The PDK used here is ASAP7 with modified .lib files: the timing, capacitance and power values were changed, while the .lef, .gds and wire RC files are unchanged. All results below are for the modified .lib, and differ from what the original PDK gives.

### src/rtl/npu_pkg.sv
// Shared NPU constants and the accumulator-controller state encoding.
// Sized for the default 16-column array with 4096 accumulator words.
package npu_pkg;

    localparam int SYS_COL    = 16;
    localparam int DATA_WIDTH = 16;
    localparam int ACCUM_SIZE = 4096;
    localparam int ACCUM_ROW  = ACCUM_SIZE / SYS_COL;
    localparam int ADDR_WIDTH = 8;

    typedef enum logic [1:0] {
        ST_IDLE  = 2'd0,
        ST_WAIT  = 2'd1,
        ST_RUN   = 2'd2,
        ST_DRAIN = 2'd3
    } state_t;

endpackage

### src/rtl/accum_col_lane.sv
// One accumulator column: captures the column's partial sum on its arrival
// strobe and writes it (optionally added to the bank read data) one cycle later.
module accum_col_lane
    import npu_pkg::*;
#(
    parameter int DATA_WIDTH = npu_pkg::DATA_WIDTH
) (
    input  logic                  clk,
    input  logic                  rstn,
    input  logic                  i_strobe,
    input  logic                  i_mode,
    input  logic                  i_clr,
    input  logic [DATA_WIDTH-1:0] i_psum,
    input  logic [DATA_WIDTH-1:0] i_rd_data,
    output logic                  o_rd_en,
    output logic [ADDR_WIDTH-1:0] o_rd_addr,
    output logic                  o_wr_en,
    output logic [ADDR_WIDTH-1:0] o_wr_addr,
    output logic [DATA_WIDTH-1:0] o_wr_data
);

    logic [ADDR_WIDTH-1:0] r_row;
    logic [DATA_WIDTH-1:0] r_psum;
    logic                  r_wr_en;
    logic [ADDR_WIDTH-1:0] r_wr_addr;
    logic [DATA_WIDTH-1:0] r_wr_hold;
    logic [DATA_WIDTH-1:0] w_sum;

    // Read data for the strobed row lands exactly in the write cycle.
    assign w_sum = i_mode ? (i_rd_data + r_psum) : r_psum;

    always_ff @(posedge clk) begin
        if (!rstn) begin
            r_row     <= '0;
            r_psum    <= '0;
            r_wr_en   <= 1'b0;
            r_wr_addr <= '0;
            r_wr_hold <= '0;
        end else begin
            r_wr_en <= i_strobe;
            if (i_strobe) begin
                r_psum    <= i_psum;
                r_wr_addr <= r_row;
            end
            if (i_clr) begin
                r_row <= '0;
            end else if (i_strobe) begin
                r_row <= r_row + ADDR_WIDTH'(1);
            end
            if (r_wr_en) begin
                r_wr_hold <= w_sum;
            end
        end
    end

    assign o_rd_en   = i_strobe & i_mode;
    assign o_rd_addr = r_row;
    assign o_wr_en   = r_wr_en;
    assign o_wr_addr = r_wr_addr;
    assign o_wr_data = r_wr_en ? w_sum : r_wr_hold;

endmodule

### src/rtl/accum_mem_ctrl.sv
// Drains skewed systolic-array partial sums into per-column accumulator banks,
// either overwriting or read-modify-writing each row.
module accum_mem_ctrl
    import npu_pkg::*;
#(
    parameter int SYS_COL    = npu_pkg::SYS_COL,
    parameter int DATA_WIDTH = npu_pkg::DATA_WIDTH,
    parameter int ACCUM_SIZE = npu_pkg::ACCUM_SIZE,
    parameter int SA_LAT     = 16
) (
    input  logic                                 clk,
    input  logic                                 rstn,
    input  logic                                 start,
    input  logic                                 accum_mode,
    input  logic [DATA_WIDTH-1:0]                num_row,
    input  logic [SYS_COL-1:0][DATA_WIDTH-1:0]   psum_in,
    input  logic [SYS_COL-1:0][DATA_WIDTH-1:0]   rd_data,
    output logic [SYS_COL-1:0]                   rd_en,
    output logic [SYS_COL-1:0][ADDR_WIDTH-1:0]   rd_addr,
    output logic [SYS_COL-1:0]                   wr_en,
    output logic [SYS_COL-1:0][ADDR_WIDTH-1:0]   wr_addr,
    output logic [SYS_COL-1:0][DATA_WIDTH-1:0]   wr_data,
    output logic                                 busy,
    output logic                                 done,
    output state_t                               dbg_state
);

    localparam int N_ROWS = ACCUM_SIZE / SYS_COL;
    localparam int N_W    = $clog2(N_ROWS + 1);
    localparam int CNT_W  = $clog2(N_ROWS + SYS_COL + SA_LAT) + 1;

    state_t             r_state;
    logic               r_mode;
    logic [N_W-1:0]     r_n;
    logic [N_W-1:0]     r_inj;
    logic [CNT_W-1:0]   r_cnt;
    logic [SYS_COL-1:0] r_arr;
    logic               r_done;

    logic [N_W-1:0]     w_n;
    logic               w_wait_last;
    logic               w_run_last;
    logic               w_inject;

    always_comb begin
        w_n = N_W'(num_row);
        if (num_row > DATA_WIDTH'(N_ROWS)) begin
            w_n = N_W'(N_ROWS);
        end
    end

    assign w_wait_last = (r_state == ST_WAIT) && (r_cnt == CNT_W'(SA_LAT - 1));
    assign w_run_last  = (r_state == ST_RUN)
                       && (r_cnt == CNT_W'(r_n) + CNT_W'(SYS_COL - 2));
    // Row 0 enters on the WAIT->RUN edge; the remaining rows follow one per RUN cycle.
    assign w_inject    = w_wait_last || ((r_state == ST_RUN) && (r_inj < r_n));

    always_ff @(posedge clk) begin
        if (!rstn) begin
            r_state <= ST_IDLE;
            r_mode  <= 1'b0;
            r_n     <= '0;
            r_inj   <= '0;
            r_cnt   <= '0;
            r_arr   <= '0;
            r_done  <= 1'b0;
        end else begin
            r_done <= 1'b0;
            case (r_state)
                ST_IDLE: begin
                    if (start) begin
                        r_mode <= accum_mode;
                        r_n    <= w_n;
                        r_cnt  <= '0;
                        r_inj  <= '0;
                        if (w_n == '0) begin
                            r_done <= 1'b1;
                        end else begin
                            r_state <= ST_WAIT;
                        end
                    end
                end
                ST_WAIT: begin
                    r_cnt <= r_cnt + CNT_W'(1);
                    if (w_wait_last) begin
                        r_state <= ST_RUN;
                        r_cnt   <= '0;
                    end
                end
                ST_RUN: begin
                    r_cnt <= r_cnt + CNT_W'(1);
                    if (w_run_last) begin
                        r_state <= ST_DRAIN;
                    end
                end
                ST_DRAIN: begin
                    r_state <= ST_IDLE;
                    r_done  <= 1'b1;
                end
                default: begin
                    r_state <= ST_IDLE;
                end
            endcase

            if (w_inject) begin
                r_inj <= r_inj + N_W'(1);
            end
            if (w_run_last) begin
                r_arr <= '0;
            end else if (w_inject || (r_state == ST_RUN)) begin
                r_arr <= {r_arr[SYS_COL-2:0], w_inject};
            end
        end
    end

    for (genvar c = 0; c < SYS_COL; c++) begin : g_lane
        accum_col_lane #(
            .DATA_WIDTH (DATA_WIDTH)
        ) u_lane (
            .clk       (clk),
            .rstn      (rstn),
            .i_strobe  (r_arr[c]),
            .i_mode    (r_mode),
            .i_clr     (w_run_last),
            .i_psum    (psum_in[c]),
            .i_rd_data (rd_data[c]),
            .o_rd_en   (rd_en[c]),
            .o_rd_addr (rd_addr[c]),
            .o_wr_en   (wr_en[c]),
            .o_wr_addr (wr_addr[c]),
            .o_wr_data (wr_data[c])
        );
    end

    assign busy      = (r_state != ST_IDLE);
    assign done      = r_done;
    assign dbg_state = r_state;

endmodule

### config.mk
export PLATFORM = asap7
export DESIGN_NAME = accum_mem_ctrl
export DESIGN_NICKNAME = d
export VERILOG_FILES = /design/src/rtl/npu_pkg.sv /design/src/rtl/accum_col_lane.sv /design/src/rtl/accum_mem_ctrl.sv
export SDC_FILE = /design/constraint.sdc
export NUM_CORES = 2
export LEC_CHECK = 0
export ABC_CLOCK_PERIOD_IN_PS = 590
export BC_NLDM_LIB_FILES = /design/modified/asap7sc7p5t_AO_RVT_FF_nldm_211120.lib /design/modified/asap7sc7p5t_INVBUF_RVT_FF_nldm_220122.lib /design/modified/asap7sc7p5t_OA_RVT_FF_nldm_211120.lib /design/modified/asap7sc7p5t_SIMPLE_RVT_FF_nldm_211120.lib /design/modified/asap7sc7p5t_SEQ_RVT_FF_nldm_220123.lib
export BUFFER_PORTS_ARGS = -buffer_cell BUFx4_ASAP7_75t_R
export CAP_MARGIN = 20
export CORE_MARGIN = 1
export CORE_UTILIZATION = 57
export CORNER = BC
export CTS_CLUSTER_SIZE = 8
export DETAILED_ROUTE_END_ITERATION = 10
export PLACE_DENSITY = 0.89
export SLEW_MARGIN = 40
export SYNTH_ARGS = -nofsm -noshare
export SYNTH_HDL_FRONTEND = slang
export SYNTH_SLANG_ARGS = --single-unit
### constraint.sdc
# times in ps, capacitances in fF
create_clock -name clk -period 590 [get_ports clk]
set_input_delay 88.5 -clock clk [delete_from_list [all_inputs] [get_ports clk]]
set_output_delay 88.5 -clock clk [all_outputs]
set_load 2 [all_outputs]
### asap7_excerpts/config.mk
# From asap7/config.mk (excerpt)
# The design's config.mk overrides what is set with ?=.
export DONT_USE_CELLS          = *x1p*_ASAP7* *xp*_ASAP7*
export DONT_USE_CELLS          += SDF* ICG*
export IO_PLACER_H             ?= M4
export IO_PLACER_V             ?= M5
export MIN_ROUTING_LAYER       ?= M2
export MIN_CLK_ROUTING_LAYER   ?= M4
export MAX_ROUTING_LAYER       ?= M7
### asap7_excerpts/tech.lef
# From asap7/lef/asap7_tech_1x_201209.lef (excerpt)
LAYER M2
  TYPE ROUTING ;
  DIRECTION HORIZONTAL ;
  WIDTH 0.018 ;
  PITCH 0.045 0.036 ;
END M2
LAYER M3
  TYPE ROUTING ;
  DIRECTION VERTICAL ;
  PITCH 0.036 ;
  WIDTH 0.018 ;
END M3
LAYER M4
  TYPE ROUTING ;
  DIRECTION HORIZONTAL ;
  PITCH 0.048 ;
  WIDTH 0.024 ;
END M4
LAYER M5
  TYPE ROUTING ;
  DIRECTION VERTICAL ;
  PITCH 0.048 ;
  WIDTH 0.024 ;
END M5
LAYER M6
  TYPE ROUTING ;
  DIRECTION HORIZONTAL ;
  PITCH 0.064 ;
  WIDTH 0.032 ;
END M6
LAYER M7
  TYPE ROUTING ;
  DIRECTION VERTICAL ;
  PITCH 0.064 ;
  WIDTH 0.032 ;
  TYPE ROUTING ;
  DIRECTION VERTICAL ;
END M7
# From asap7/lef/asap7sc7p5t_28_R_1x_220121a.lef (excerpt)
SITE asap7sc7p5t
  CLASS CORE ;
  SIZE 0.054 BY 0.270 ;
END asap7sc7p5t
### asap7_excerpts/setRC.tcl
# From asap7/setRC.tcl (excerpt)
# kohm/um and fF/um, for estimates until the routed wires are extracted.
set_layer_rc -layer M2 -resistance 4.62311E-02 -capacitance 1.84542E-01
set_layer_rc -layer M3 -resistance 3.63251E-02 -capacitance 1.53955E-01
set_layer_rc -layer M4 -resistance 2.03083E-02 -capacitance 1.89434E-01
set_layer_rc -layer M5 -resistance 1.93005E-02 -capacitance 1.71593E-01
set_layer_rc -layer M6 -resistance 1.18619E-02 -capacitance 1.76146E-01
set_layer_rc -layer M7 -resistance 1.25311E-02 -capacitance 1.47030E-01
set_wire_rc -signal -resistance 3.23151E-02 -capacitance 1.73323E-01
set_wire_rc -clock -resistance 5.13971E-02 -capacitance 1.44549E-01
### asap7_excerpts/modified/cells.lib
/* Modified .lib (not the original ASAP7 values) */
/* Excerpt of the modified library that the flow read. Cells: for some kinds of gate, the type with
   the most total area after synthesis. Some cells of the worst setup path after synthesis are
   included. Delay tables are given for some arcs of that path, cut to the rows and columns near its
   slews and loads. Of an arc's conditions, only those that set its delay on the path are kept. The
   other tables are samples, cut to their first index points. All files have the units and
   conditions of the first. Everything else is left out. */
/* /design/modified/asap7sc7p5t_AO_RVT_FF_nldm_211120.lib (modified) */
library (asap7sc7p5t_AO_RVT_FF_nldm_211120) {
  delay_model : table_lookup;
  capacitive_load_unit (1,ff);
  leakage_power_unit : "1pW";
  time_unit : "1ps";
  voltage_unit : "1V";
  input_threshold_pct_fall : 50;
  input_threshold_pct_rise : 50;
  nom_voltage : 0.77;
  output_threshold_pct_fall : 50;
  output_threshold_pct_rise : 50;
  slew_lower_threshold_pct_fall : 10;
  slew_lower_threshold_pct_rise : 10;
  slew_upper_threshold_pct_fall : 90;
  slew_upper_threshold_pct_rise : 90;
  lu_table_template (delay_template_7x7_x1) {
    variable_1 : input_net_transition;
    variable_2 : total_output_net_capacitance;
  }
  cell (AO211x2_ASAP7_75t_R) {
    area : 0.23328;
    pin (Y) {
      direction : output;
      function : "(A1 * A2) + (B) + (C)";
      max_capacitance : 92.16;
      timing () {
        related_pin : "A2";
        timing_sense : positive_unate;
        timing_type : combinational;
        cell_rise (delay_template_7x7_x1) {
          index_1 ("10, 20, 40");
          index_2 ("1.44, 2.88");
          values ( \
            "26.0841, 29.4444", \
            "28.423, 31.7662", \
            "32.4511, 35.8424" \
          );
        }
      }
    }
    pin (A1) {
      direction : input;
      capacitance : 0.839194;
    }
    pin (A2) {
      direction : input;
      capacitance : 0.795215;
    }
    pin (B) {
      direction : input;
      capacitance : 0.759179;
    }
    pin (C) {
      direction : input;
      capacitance : 0.793015;
    }
  }
  cell (AO21x1_ASAP7_75t_R) {
    area : 0.08748;
    leakage_power () {
      value : 70.533;
    }
    pin (Y) {
      direction : output;
      function : "(A1 * A2) + (B)";
      max_capacitance : 46.08;
    }
    pin (A1) {
      direction : input;
      capacitance : 0.520807;
    }
    pin (A2) {
      direction : input;
      capacitance : 0.532705;
    }
    pin (B) {
      direction : input;
      capacitance : 0.532949;
    }
  }
}
/* /design/modified/asap7sc7p5t_INVBUF_RVT_FF_nldm_220122.lib (modified) */
library (asap7sc7p5t_INVBUF_RVT_FF_nldm_211120) {
  lu_table_template (delay_template_7x7_x1) {
    variable_1 : input_net_transition;
    variable_2 : total_output_net_capacitance;
  }
  power_lut_template (power_template_7x7_x1) {
    variable_1 : input_transition_time;
    variable_2 : total_output_net_capacitance;
  }
  cell (BUFx2_ASAP7_75t_R) {
    area : 0.0729;
    leakage_power () {
      value : 141.775;
    }
    pin (Y) {
      direction : output;
      function : "A";
      max_capacitance : 92.16;
      timing () {
        related_pin : "A";
        timing_sense : positive_unate;
        timing_type : combinational;
        cell_fall (delay_template_7x7_x1) {
          index_1 ("5, 10, 20");
          index_2 ("1.44, 2.88, 5.76");
          values ( \
            "19.9587, 23.2522, 28.9373", \
            "22.3992, 25.6952, 31.3366", \
            "27.0563, 30.3653, 36.0108" \
          );
        }
      }
      internal_power () {
        related_pin : "A";
        rise_power (power_template_7x7_x1) {
          index_1 ("5, 10");
          index_2 ("1.44, 2.88, 5.76");
          values ( \
            "0.385275, 0.402857, 0.421518", \
            "0.373743, 0.389052, 0.406818" \
          );
        }
      }
    }
    pin (A) {
      direction : input;
      capacitance : 0.502027;
    }
  }
  cell (INVx1_ASAP7_75t_R) {
    area : 0.04374;
    leakage_power () {
      value : 61.3185;
    }
    pin (Y) {
      direction : output;
      function : "!A";
      max_capacitance : 46.08;
      timing () {
        related_pin : "A";
        timing_sense : negative_unate;
        timing_type : combinational;
        cell_rise (delay_template_7x7_x1) {
          index_1 ("20, 40, 80");
          index_2 ("0.72, 1.44, 2.88");
          values ( \
            "15.1142, 20.105, 27.9693", \
            "20.1537, 26.772, 37.3068", \
            "27.0881, 36.1749, 50.2181" \
          );
        }
      }
    }
    pin (A) {
      direction : input;
      capacitance : 0.526461;
    }
  }
}
/* /design/modified/asap7sc7p5t_OA_RVT_FF_nldm_211120.lib (modified) */
library (asap7sc7p5t_OA_RVT_FF_nldm_211120) {
  lu_table_template (delay_template_7x7_x1) {
    variable_1 : input_net_transition;
    variable_2 : total_output_net_capacitance;
  }
  power_lut_template (power_template_7x7_x1) {
    variable_1 : input_transition_time;
    variable_2 : total_output_net_capacitance;
  }
  cell (OA211x2_ASAP7_75t_R) {
    area : 0.11664;
    leakage_power () {
      value : 101.08;
    }
    pin (Y) {
      direction : output;
      function : "(A1 * B * C) + (A2 * B * C)";
      max_capacitance : 92.16;
      timing () {
        related_pin : "C";
        timing_sense : positive_unate;
        timing_type : combinational;
        when : "(A1 * A2 * B)";
        cell_fall (delay_template_7x7_x1) {
          index_1 ("10, 20");
          index_2 ("1.44, 2.88");
          values ( \
            "39.5654, 43.5919", \
            "44.0928, 48.126" \
          );
        }
      }
      internal_power () {
        related_pin : "C";
        when : "(!A1 * A2 * B)";
        rise_power (power_template_7x7_x1) {
          index_1 ("5, 10");
          index_2 ("1.44, 2.88");
          values ( \
            "0.285408, 0.292869", \
            "0.282761, 0.28997" \
          );
        }
      }
    }
    pin (A1) {
      direction : input;
      capacitance : 0.411286;
    }
    pin (A2) {
      direction : input;
      capacitance : 0.433518;
    }
    pin (B) {
      direction : input;
      capacitance : 0.332133;
    }
    pin (C) {
      direction : input;
      capacitance : 0.339918;
    }
  }
}
/* /design/modified/asap7sc7p5t_SIMPLE_RVT_FF_nldm_211120.lib (modified) */
library (asap7sc7p5t_SIMPLE_RVT_FF_nldm_250407) {
  lu_table_template (delay_template_7x7) {
    variable_1 : input_net_transition;
    variable_2 : total_output_net_capacitance;
  }
  cell (AND2x2_ASAP7_75t_R) {
    area : 0.08748;
    cell_leakage_power : 80.4228;
    leakage_power () {
      value : 80.4228;
    }
    pin (Y) {
      direction : output;
      function : "(A * B)";
      max_capacitance : 92.16;
      timing () {
        related_pin : "A";
        timing_sense : positive_unate;
        timing_type : combinational;
        cell_rise (delay_template_7x7) {
          index_1 ("20, 40, 80");
          index_2 ("1.44, 2.88");
          values ( \
            "19.6446, 22.4934", \
            "22.4827, 25.3878", \
            "26.3119, 29.3111" \
          );
        }
      }
    }
    pin (A) {
      direction : input;
      capacitance : 0.644701;
    }
    pin (B) {
      direction : input;
      capacitance : 0.657793;
    }
  }
  cell (FAx1_ASAP7_75t_R) {
    area : 0.20412;
    pin (CON) {
      direction : output;
      function : "(!A * !B) + (!A * !CI) + (!B * !CI)";
      max_capacitance : 46.08;
      timing () {
        related_pin : "CI";
        timing_sense : negative_unate;
        timing_type : combinational;
        when : "(A * !B)";
        cell_fall (delay_template_7x7) {
          index_1 ("5, 10, 20");
          index_2 ("0.72, 1.44, 2.88, 5.76");
          values ( \
            "15.275, 19.5009, 27.7705, 44.1123", \
            "17.2897, 21.5485, 29.8572, 46.2332", \
            "21.3298, 25.7232, 34.0546, 50.4854" \
          );
        }
      }
    }
    pin (SN) {
      direction : output;
      function : "(A * B * !CI) + (A * !B * CI) + (!A * B * CI) + (!A * !B * !CI)";
      max_capacitance : 46.08;
    }
    pin (A) {
      direction : input;
      capacitance : 1.71636;
    }
    pin (B) {
      direction : input;
      capacitance : 1.88326;
    }
    pin (CI) {
      direction : input;
      capacitance : 1.38708;
    }
  }
  cell (MAJx2_ASAP7_75t_R) {
    area : 0.13122;
    cell_leakage_power : 160.183;
    leakage_power () {
      value : 160.183;
    }
    pin (Y) {
      direction : output;
      function : "(A * B) + (A * C) + (B * C)";
      max_capacitance : 92.16;
    }
    pin (A) {
      direction : input;
      capacitance : 0.554475;
    }
    pin (B) {
      direction : input;
      capacitance : 1.05059;
    }
    pin (C) {
      direction : input;
      capacitance : 0.90473;
    }
  }
  cell (NAND2x1_ASAP7_75t_R) {
    area : 0.08748;
    cell_leakage_power : 106.613;
    leakage_power () {
      value : 106.613;
    }
    pin (Y) {
      direction : output;
      function : "(!A) + (!B)";
      max_capacitance : 46.08;
      timing () {
        related_pin : "A";
        timing_sense : negative_unate;
        timing_type : combinational;
        cell_rise (delay_template_7x7) {
          index_1 ("5, 10");
          index_2 ("0.72, 1.44, 2.88");
          values ( \
            "11.1671, 14.0504, 19.655", \
            "13.5273, 16.4278, 22.0706" \
          );
        }
      }
    }
    pin (A) {
      direction : input;
      capacitance : 0.809235;
    }
    pin (B) {
      direction : input;
      capacitance : 0.810412;
    }
  }
  cell (NOR2x1_ASAP7_75t_R) {
    area : 0.08748;
    cell_leakage_power : 49.084;
    leakage_power () {
      value : 49.084;
    }
    pin (Y) {
      direction : output;
      function : "(!A * !B)";
      max_capacitance : 46.08;
      timing () {
        related_pin : "A";
        timing_sense : negative_unate;
        timing_type : combinational;
        cell_rise (delay_template_7x7) {
          index_1 ("5, 10, 20");
          index_2 ("0.72, 1.44");
          values ( \
            "7.2763, 9.30214", \
            "8.58328, 10.6738", \
            "10.2671, 12.7595" \
          );
        }
      }
    }
    pin (A) {
      direction : input;
      capacitance : 1.18749;
    }
    pin (B) {
      direction : input;
      capacitance : 1.20357;
    }
  }
  cell (OR2x2_ASAP7_75t_R) {
    area : 0.08748;
    cell_leakage_power : 92.9151;
    leakage_power () {
      value : 92.9151;
    }
    pin (Y) {
      direction : output;
      function : "(A) + (B)";
      max_capacitance : 92.16;
    }
    pin (A) {
      direction : input;
      capacitance : 0.493742;
    }
    pin (B) {
      direction : input;
      capacitance : 0.491956;
    }
  }
  cell (OR4x1_ASAP7_75t_R) {
    area : 0.10206;
    pin (Y) {
      direction : output;
      function : "(A) + (B) + (C) + (D)";
      max_capacitance : 46.08;
      timing () {
        related_pin : "D";
        timing_sense : positive_unate;
        timing_type : combinational;
        cell_fall (delay_template_7x7) {
          index_1 ("10, 20");
          index_2 ("0.72, 1.44");
          values ( \
            "31.0014, 34.3946", \
            "32.7787, 36.1813" \
          );
        }
      }
    }
    pin (A) {
      direction : input;
      capacitance : 0.56496;
    }
    pin (B) {
      direction : input;
      capacitance : 0.527735;
    }
    pin (C) {
      direction : input;
      capacitance : 0.526607;
    }
    pin (D) {
      direction : input;
      capacitance : 0.542181;
    }
  }
  cell (XNOR2x2_ASAP7_75t_R) {
    area : 0.16038;
    cell_leakage_power : 137.385;
    leakage_power () {
      value : 137.385;
    }
    pin (Y) {
      direction : output;
      function : "(A * B) + (!A * !B)";
      max_capacitance : 92.16;
      timing () {
        related_pin : "B";
        timing_sense : negative_unate;
        timing_type : combinational;
        when : "!A";
        cell_fall (delay_template_7x7) {
          index_1 ("5, 10, 20");
          index_2 ("1.44, 2.88");
          values ( \
            "46.4184, 51.3224", \
            "48.6866, 53.5809", \
            "52.2971, 57.1939" \
          );
        }
      }
    }
    pin (A) {
      direction : input;
      capacitance : 0.995661;
    }
    pin (B) {
      direction : input;
      capacitance : 0.933193;
    }
  }
}
/* /design/modified/asap7sc7p5t_SEQ_RVT_FF_nldm_220123.lib (modified) */
library (asap7sc7p5t_SEQ_RVT_FF_nldm_220123) {
  lu_table_template (delay_template_7x7) {
    variable_1 : input_net_transition;
    variable_2 : total_output_net_capacitance;
  }
  power_lut_template (passive_power_template_7x1) {
    variable_1 : input_transition_time;
  }
  cell (DFFHQNx1_ASAP7_75t_R) {
    area : 0.2916;
    leakage_power () {
      value : 213.991;
    }
    pin (QN) {
      direction : output;
      function : "IQN";
      max_capacitance : 46.08;
      timing () {
        related_pin : "CLK";
        timing_sense : non_unate;
        timing_type : rising_edge;
        cell_fall (delay_template_7x7) {
          index_1 ("5, 10");
          index_2 ("0.72, 1.44, 2.88, 5.76");
          values ( \
            "61.8643, 68.7149, 79.8058, 96.817", \
            "64.7923, 71.6488, 82.7424, 99.7517" \
          );
        }
      }
    }
    pin (CLK) {
      direction : input;
      capacitance : 0.54811;
      internal_power () {
        when : "(!D * !QN)";
        fall_power (passive_power_template_7x1) {
          index_1 ("5, 10, 20");
          values ( \
            "1.1971, 1.18744, 1.17884" \
          );
        }
      }
    }
    pin (D) {
      direction : input;
      capacitance : 0.652417;
    }
    ff (IQN,IQNN) {
      clocked_on : "CLK";
      next_state : "!D";
    }
  }
}
# results with the modified .lib
[Yosys cells after proc, flatten, opt, wreduce, memory -nomap -nowiden]
Cells that the tools add are included.
Storage, ports and cells
  register bits: 832
  output and inout port bits: 548
  bits of input ports: 532
Cells by class
  magnitude comparators: 2
  reduce and logical (&&, ||, !) cells: 16
  mux-type cells: 47
  add/sub/neg operators: 35
  eq/ne operators: 9
  bitwise operators: 17
Operators by type and width (count)
  16-bit two-way mux: 32
  16-bit adder: 16
  8-bit by 1-bit adder with 8-bit output, second input constant: 16
  9-bit two-way mux: 4
  10-bit case mux with 3 select lines: 1
  10-bit two-way mux: 2
  1-bit bitwise AND: 16
  16-bit by 9-bit > comparator with 1-bit output, second input constant: 1
  10-bit by 1-bit adder with 10-bit output, second input constant: 1
  9-bit by 4-bit adder with 10-bit output, second input constant: 1
  10-bit == test: 1
  10-bit by 4-bit == test with 1-bit output, second input constant: 1
  9-bit by 1-bit adder with 9-bit output, second input constant: 1
  9-bit zero test: 1
  9-bit less-than comparator: 1
  2-bit two-way mux: 4
  2-bit case mux with 4 select lines: 1
  2-bit inequality test, second input constant: 3
  2-bit AND reduction: 3
  2-bit nonzero test: 3
  2-bit == test, second input constant: 2
  4-bit AND reduction: 1
  1-bit logical AND: 3
  3-bit nonzero test: 1
  8 further kinds: 10

[Depth between registers and ports, before layout]
  depth in word-level cells: 6
  mapped depth: 12
  gate-level depth less buffers: 11

[By module]
Synthesis repeated with hierarchy kept, for this count alone.
Second synthesis, totals
  cells, all modules: 7346
  area, all modules: 870.616 µm²
By module, submodules not included
  accum_col_lane (g_lane[0].u_lane ...): area an instance 51.642 µm², cells an instance 436, instances 14
  accum_col_lane (g_lane[8].u_lane ...): area an instance 51.672 µm², cells an instance 436, instances 2
  accum_mem_ctrl: area an instance 44.279 µm², cells an instance 370, instances 1

[Worst setup path before layout]
No wires, ideal clock.
  path type: register to output
  from: register g_lane[6].u_lane.r_psum[0]
  to: output port wr_data[102] (netlist name)
  path slack: 123.3 ps
  cell stages (with the launch flop): 12
  arrival: 378.2 ps
  required time: 501.5 ps
  path through: DFFHQNx1 INVx1 AND2x2 FAx1 INVx1 MAJx2 AO211x2 AND2x2 XNOR2x2 OR4x1 OA211x2 BUFx2
RTL lines
  from (decl): RTL line accum_col_lane.sv:23  | logic [DATA_WIDTH-1:0] r_psum;
  from (signal assigned): RTL line accum_col_lane.sv:42  | r_psum <= i_psum;
  to (decl): RTL line accum_mem_ctrl.sv:22  | output logic [SYS_COL-1:0][DATA_WIDTH-1:0] wr_data,

[Use of the excerpt's cells after synthesis]
Cells by type
  DFFHQNx1: count 832, area 242.611 µm²
  OA211x2: count 605, area 70.567 µm²
  BUFx2: count 829, area 60.434 µm²
  XNOR2x2: count 357, area 57.256 µm²
  NAND2x1: count 488, area 42.690 µm²
  AND2x2: count 473, area 41.378 µm²
  INVx1: count 846, area 37.004 µm²
  OR2x2: count 370, area 32.368 µm²
  AO21x1: count 270, area 23.620 µm²
  MAJx2: count 106, area 13.909 µm²
  NOR2x1: count 98, area 8.573 µm²
  OR4x1: count 81, area 8.267 µm²
  FAx1: count 16, area 3.266 µm²
  AO211x2: count 9, area 2.100 µm²
  types not in the excerpt (32): count 1566, area 178.007 µm²
  total: count 6946, area 822.050 µm²

[Worst setup path after synthesis, arc by arc]
No wires, ideal clock.
Launch
  path type: register to output
  clock arrival at the launching flip-flop: 0.0 ps
Arcs
  DFFHQNx1: arc CLK -> QN, transitions rise -> fall, input transition 0.0 ps, fanout 3, load capacitance 1.51 fF, arc delay 66.3 ps, output arrival 66.3 ps
  INVx1: arc A -> Y, transitions fall -> rise, input transition 34.0 ps, fanout 3, load capacitance 1.60 fF, arc delay 25.9 ps, output arrival 92.2 ps
  AND2x2: arc A -> Y, transitions rise -> rise, input transition 31.5 ps, fanout 1, load capacitance 1.39 fF, arc delay 21.2 ps, output arrival 113.4 ps
  FAx1: arc CI -> CON, transitions rise -> fall, input transition 9.9 ps, fanout 2, load capacitance 1.44 fF, arc delay 21.5 ps, output arrival 134.9 ps
  INVx1: arc A -> Y, transitions fall -> rise, input transition 41.6 ps, fanout 1, load capacitance 1.04 fF, arc delay 23.4 ps, output arrival 158.3 ps
  MAJx2: arc B -> Y, transitions rise -> rise, input transition 28.2 ps, fanout 2, load capacitance 1.69 fF, arc delay 34.5 ps, output arrival 192.9 ps
  AO211x2: arc A2 -> Y, transitions rise -> rise, input transition 14.4 ps, fanout 2, load capacitance 1.35 fF, arc delay 26.9 ps, output arrival 219.8 ps
  AND2x2: arc B -> Y, transitions rise -> rise, input transition 11.5 ps, fanout 1, load capacitance 0.93 fF, arc delay 17.5 ps, output arrival 237.3 ps
  XNOR2x2: arc B -> Y, transitions rise -> fall, input transition 7.9 ps, fanout 2, load capacitance 1.36 fF, arc delay 47.5 ps, output arrival 284.8 ps
  OR4x1: arc D -> Y, transitions fall -> fall, input transition 15.9 ps, fanout 1, load capacitance 0.33 fF, arc delay 30.2 ps, output arrival 315.0 ps
  OA211x2: arc C -> Y, transitions fall -> fall, input transition 10.1 ps, fanout 1, load capacitance 0.50 fF, arc delay 37.0 ps, output arrival 352.0 ps
  BUFx2: arc A -> Y, transitions fall -> fall, input transition 12.3 ps, fanout 2, load capacitance 2.66 fF, arc delay 26.2 ps, output arrival 378.2 ps
End of the path
  arrival: 378.2 ps
  required time: 501.5 ps
  path slack: 123.3 ps

# results with the modified .lib
==> results list <==
- Yosys Warn Count: 1
- Synth Net Count: 7494
* Fraction of layout cells with a size suffix above 1: 0.5501
* Worst-case setup margin in the final layout: -42.99 ps
- IO Pins: about 1100
- Die area: 0.001598 sq mm
- The hold violation count in the final report is 0.
- CTS tree: done
- 1st-pass router iterations: 6
- After clock tree synthesis, the clock-pin slew on the worst setup and hold paths is roughly 14 ps.
* Kind of end point of the critical path: output pin
- Tightest slew margin relative to the limit: 0.4143
- The number of global-route vias before repair is between 60000 and 70000.
- Number of standard cells after synthesis: between 6000 and 7000
- For hold timing, the worst endpoint is g_lane[4].u_lane.r_psum[7].
- The startpoint identified for the worst hold timing path is psum_in[71].
- Averaged over all synthesized cells, the footprint is approximately 0.12 sq um.
* Standard cell area after detailed placement: about 890 sq um
- With fillers left out, the area of the finished cells amounts to 991.4 sq um.
* M2 wire length: 6777 microns
* Total power of the final layout: roughly 8300 uW
* Post-Route Skew: around 18 ps
* Capturing point of the worst reg2reg path: r_arr[3]
- Reg-to-Reg Start: r_n[3]
- Worst slack at placement: 74.08 ps
* Number of storage elements in the synthesis netlist: 832
* Root buffer selected by CTS: BUFx8_ASAP7_75t_R
- STA puts the critical path data required time at 501 ps.
- Biggest area consumer among synthesized cells: DFFHQNx1_ASAP7_75t_R
* Worst-margin pin slew: 187.4 ps
* Async S/R FF share, synth: 0
- M3 Wirelength: 11860 microns
- Detailed placement finished with a half-perimeter wire length of approximately 17000 microns.
- Summing all multi-input logic gate instances after layout gives 481.5 sq um.
* Sink count of the clock tree: between 800 and 900
- Fraction of the yosys area taken by sequential cells: 0.2951
- For the finished layout, the period the worst path requires is around 630 ps.
- Entering global routing, the biggest net connects between 100 and 150 pins.
* Fin. max-slew vios: 0
- Clock buffers created by TritonCTS: around 110
- Dividing the detail-routed wire length by the instance count gives between 2 and 3 microns.
* Sequential Area: ~240 sq um
* Area of the mapped netlist: between 800 and 900 sq um
* RSZ-0062 raised after global routing: true
- The first global-routing pass estimated about 35000 microns of wire.
- From left edge to right edge, the die measures 39.98 microns.
* Flip-flop cell with the highest count after synthesis: DFFHQNx1_ASAP7_75t_R
- After global routing the overflow that remains totals 0.
* Count of port buffers added during placement: between 1000 and 1500
* Top area cells in the synthesized netlist: DFFHQNx1_ASAP7_75t_R 30%, OA211x2_ASAP7_75t_R 8.6%, BUFx2_ASAP7_75t_R 7.4%, XNOR2x2_ASAP7_75t_R 7.0%, NAND2x1_ASAP7_75t_R 5.2%
* Crit Path Category: reg2out
- In this run the worst hold path is classified as in2reg.
- Setup slack of the worst register-to-register path: 103 ps
- Fill cell count: about 5500
- After synthesis, the netlist uses 46 different library cells.
* Avg Vias per Cell: roughly 8.3
- Number of standard-cell rows in the floorplan: 140
* Commonest non-fill, non-tap cells in the layout: 932 x BUFx4_ASAP7_75t_R, 794 x DFFHQNx1_ASAP7_75t_R, 737 x INVx1_ASAP7_75t_R
- Core Footprint: about 0.0014 sq mm
* Number of H-tree branching levels: 3
- For this run, the total global-route usage over all layers was measured as 0.1720.
- Critical Path Source Type: flop
- The clock passes through at most 3 buffers.
- Cell depth of the worst flop-to-flop path: 7
- At the worst endpoint, the arrival time is 544 ps.
- Most common library cell in the layout ignoring fill and taps: BUFx4_ASAP7_75t_R
- Clock latency on the worst-skew pair, taken at its later pin, is between 100 and 150 ps.
* Total setup violations reported at the end of the flow: 52
- Net total in the final layout: about 8500
* Number of routed nets with antenna violations: 0
* Leakage power: a little under 1 uW
- Along the worst path, the maximum fanout reaches 3.
* Count of inserted antenna diode cells: 0
* Area fraction of the dominant cell type after synthesis: 0.2951
* Vias after detailed routing: between 60000 and 70000
- In the detailed route, the total length drawn on M4 is roughly 4800 microns.
* Violations in the final reports: setup timing
- The tool flagged a number of max-cap violations equal to 0.
- The die is approximately 40 microns tall.
* Starting density of the core: 0.5737
* DRC violations left: 0
- Static timing analysis puts the maximum clock frequency at 1.580 GHz.
- Routability-driven placement finished with a final weighted congestion of 0.6534.
- The flow ran to the end, but the final reports show violations.
- VDD sags by at most about 8400 uV.
* Routed wire length: roughly 25000 microns
* Final period util: 1.073
* Pwr per Cell Area: ~8400 mW/mm^2
* Hold depth: 3
* Iter 0 DRT Violations: approximately 1800
- From synthesis to final layout, the design area changed by 20.60%.
## critical path, cell delays in order, from the launching register on
cell and delay, ps:
DFFHQNx1_ASAP7_75t_R 88, INVx2_ASAP7_75t_R 27, FAx1_ASAP7_75t_R 41, INVx1_ASAP7_75t_R 23, MAJx2_ASAP7_75t_R 36, MAJx2_ASAP7_75t_R 30
XOR2x2_ASAP7_75t_R 46, AND2x2_ASAP7_75t_R 19, XNOR2x2_ASAP7_75t_R 48, AO21x1_ASAP7_75t_R 26, BUFx6f_ASAP7_75t_R 23
## worst max-delay path by stage
| stage | startpoint | slack, ps | depth (start not counted) | endpoint |
|---|---|---|---|---|
| detailed placement | rd_data[96] | 74 | 11 | wr_data[100] |
| floorplan | g_lane[6].u_lane.r_psum[0] | 123 | 11 | wr_data[102] |
| global route | g_lane[1].u_lane.r_psum[1] | -59 | 10 | wr_data[20] |
| global placement | rd_data[96] | 75 | 11 | wr_data[100] |
| CTS | g_lane[9].u_lane.r_psum[0] | -38 | 11 | wr_data[150] |
| finish | g_lane[1].u_lane.r_psum[1] | -43 | 10 | wr_data[20] |
## metrics by stage
stage / util / cells / TNS (ps) / hold slack, ps
3_3_place_gp: 0.6196 / 7596 / 0 / 73.44
5_1_grt: 0.6918 / 8353 / -2260 / 0.07899
2_1_floorplan: - / 6946 / 0 / 72.12
3_5_place_dp: 0.6198 / 7598 / 0 / 74.01
6_report: 0.6918 / 8353 / -628.3 / 11.63
4_1_cts: 0.6789 / 8207 / -1139 / 0.08464
## state kept, by name, summed over array words and instances, names as in the netlist
name and cells:
r_inj 9, g_lane.u_lane.r_wr_hold 256, g_lane.u_lane.o_wr_en 16, dbg_state 2
r_mode 1, g_lane.u_lane.o_rd_addr 128, r_arr 16, done 1
r_n 9, g_lane.u_lane.r_psum 256, r_cnt 10, g_lane.u_lane.o_wr_addr 128
## logic make-up after synthesis
kind of cell    share of synthesized area
fa+ha+maj                         0.02089
compound gates                     0.2376
simple gates                       0.2380
xor+xnor                          0.08705
buf+inv                            0.1213
flops                              0.2951
## power by group
part	internal [uW]	total [uW]	leakage [uW]	switching, uW
sequential	3490	3490	0.198	1.78
clock	3070	4060	0.0618	985
combinational	509	767	0.735	257
## area by class of cell
cell class / instances / area share
well taps: 351 / 0.01032
flip-flops and latches: 832 / 0.2453
repair buffers: 1771 / 0.1801
clock buffers: 132 / 0.03664
multi-input cells: 4414 / 0.4857
inverters: 846 / 0.03911
clock inverters: 7 / 0.002853
## layer usage
layer  vias up  part of all wire  global-route usage
M1       24890                 -                   -
M2       36440              0.27              0.3454
M3        7025              0.47              0.3485
M4        1321              0.19             0.09272
M5          50             0.062             0.05708
M6          10            0.0023                   0
M7           -           0.00056                   0
## repair_timing
action | in CTS | in global routing
pin swaps | 315 | 258
setup endpoints to repair | 201 | 181
hold buffers | 220 | 1
endpoints found under the hold margin | 206 | 1
setup buffers | 246 | 134
gates cloned | 6 | 9
gates resized for setup | 315 | 164
## cells in the mapped netlist, types with 106 or more instances
| library cell | count |
|---|---|
| OA21x2_ASAP7_75t_R | 251 |
| OAI21x1_ASAP7_75t_R | 157 |
| OA211x2_ASAP7_75t_R | 605 |
| BUFx2_ASAP7_75t_R | 829 |
| NAND2x1_ASAP7_75t_R | 488 |
| MAJx2_ASAP7_75t_R | 106 |
| AO21x1_ASAP7_75t_R | 270 |
| OR3x1_ASAP7_75t_R | 232 |
| DFFHQNx1_ASAP7_75t_R | 832 |
| INVx1_ASAP7_75t_R | 846 |
| OR2x2_ASAP7_75t_R | 370 |
| XNOR2x2_ASAP7_75t_R | 357 |
| AND2x2_ASAP7_75t_R | 473 |
| AND3x1_ASAP7_75t_R | 314 |
No activity file was read; power rests on OpenSTA's default activity.
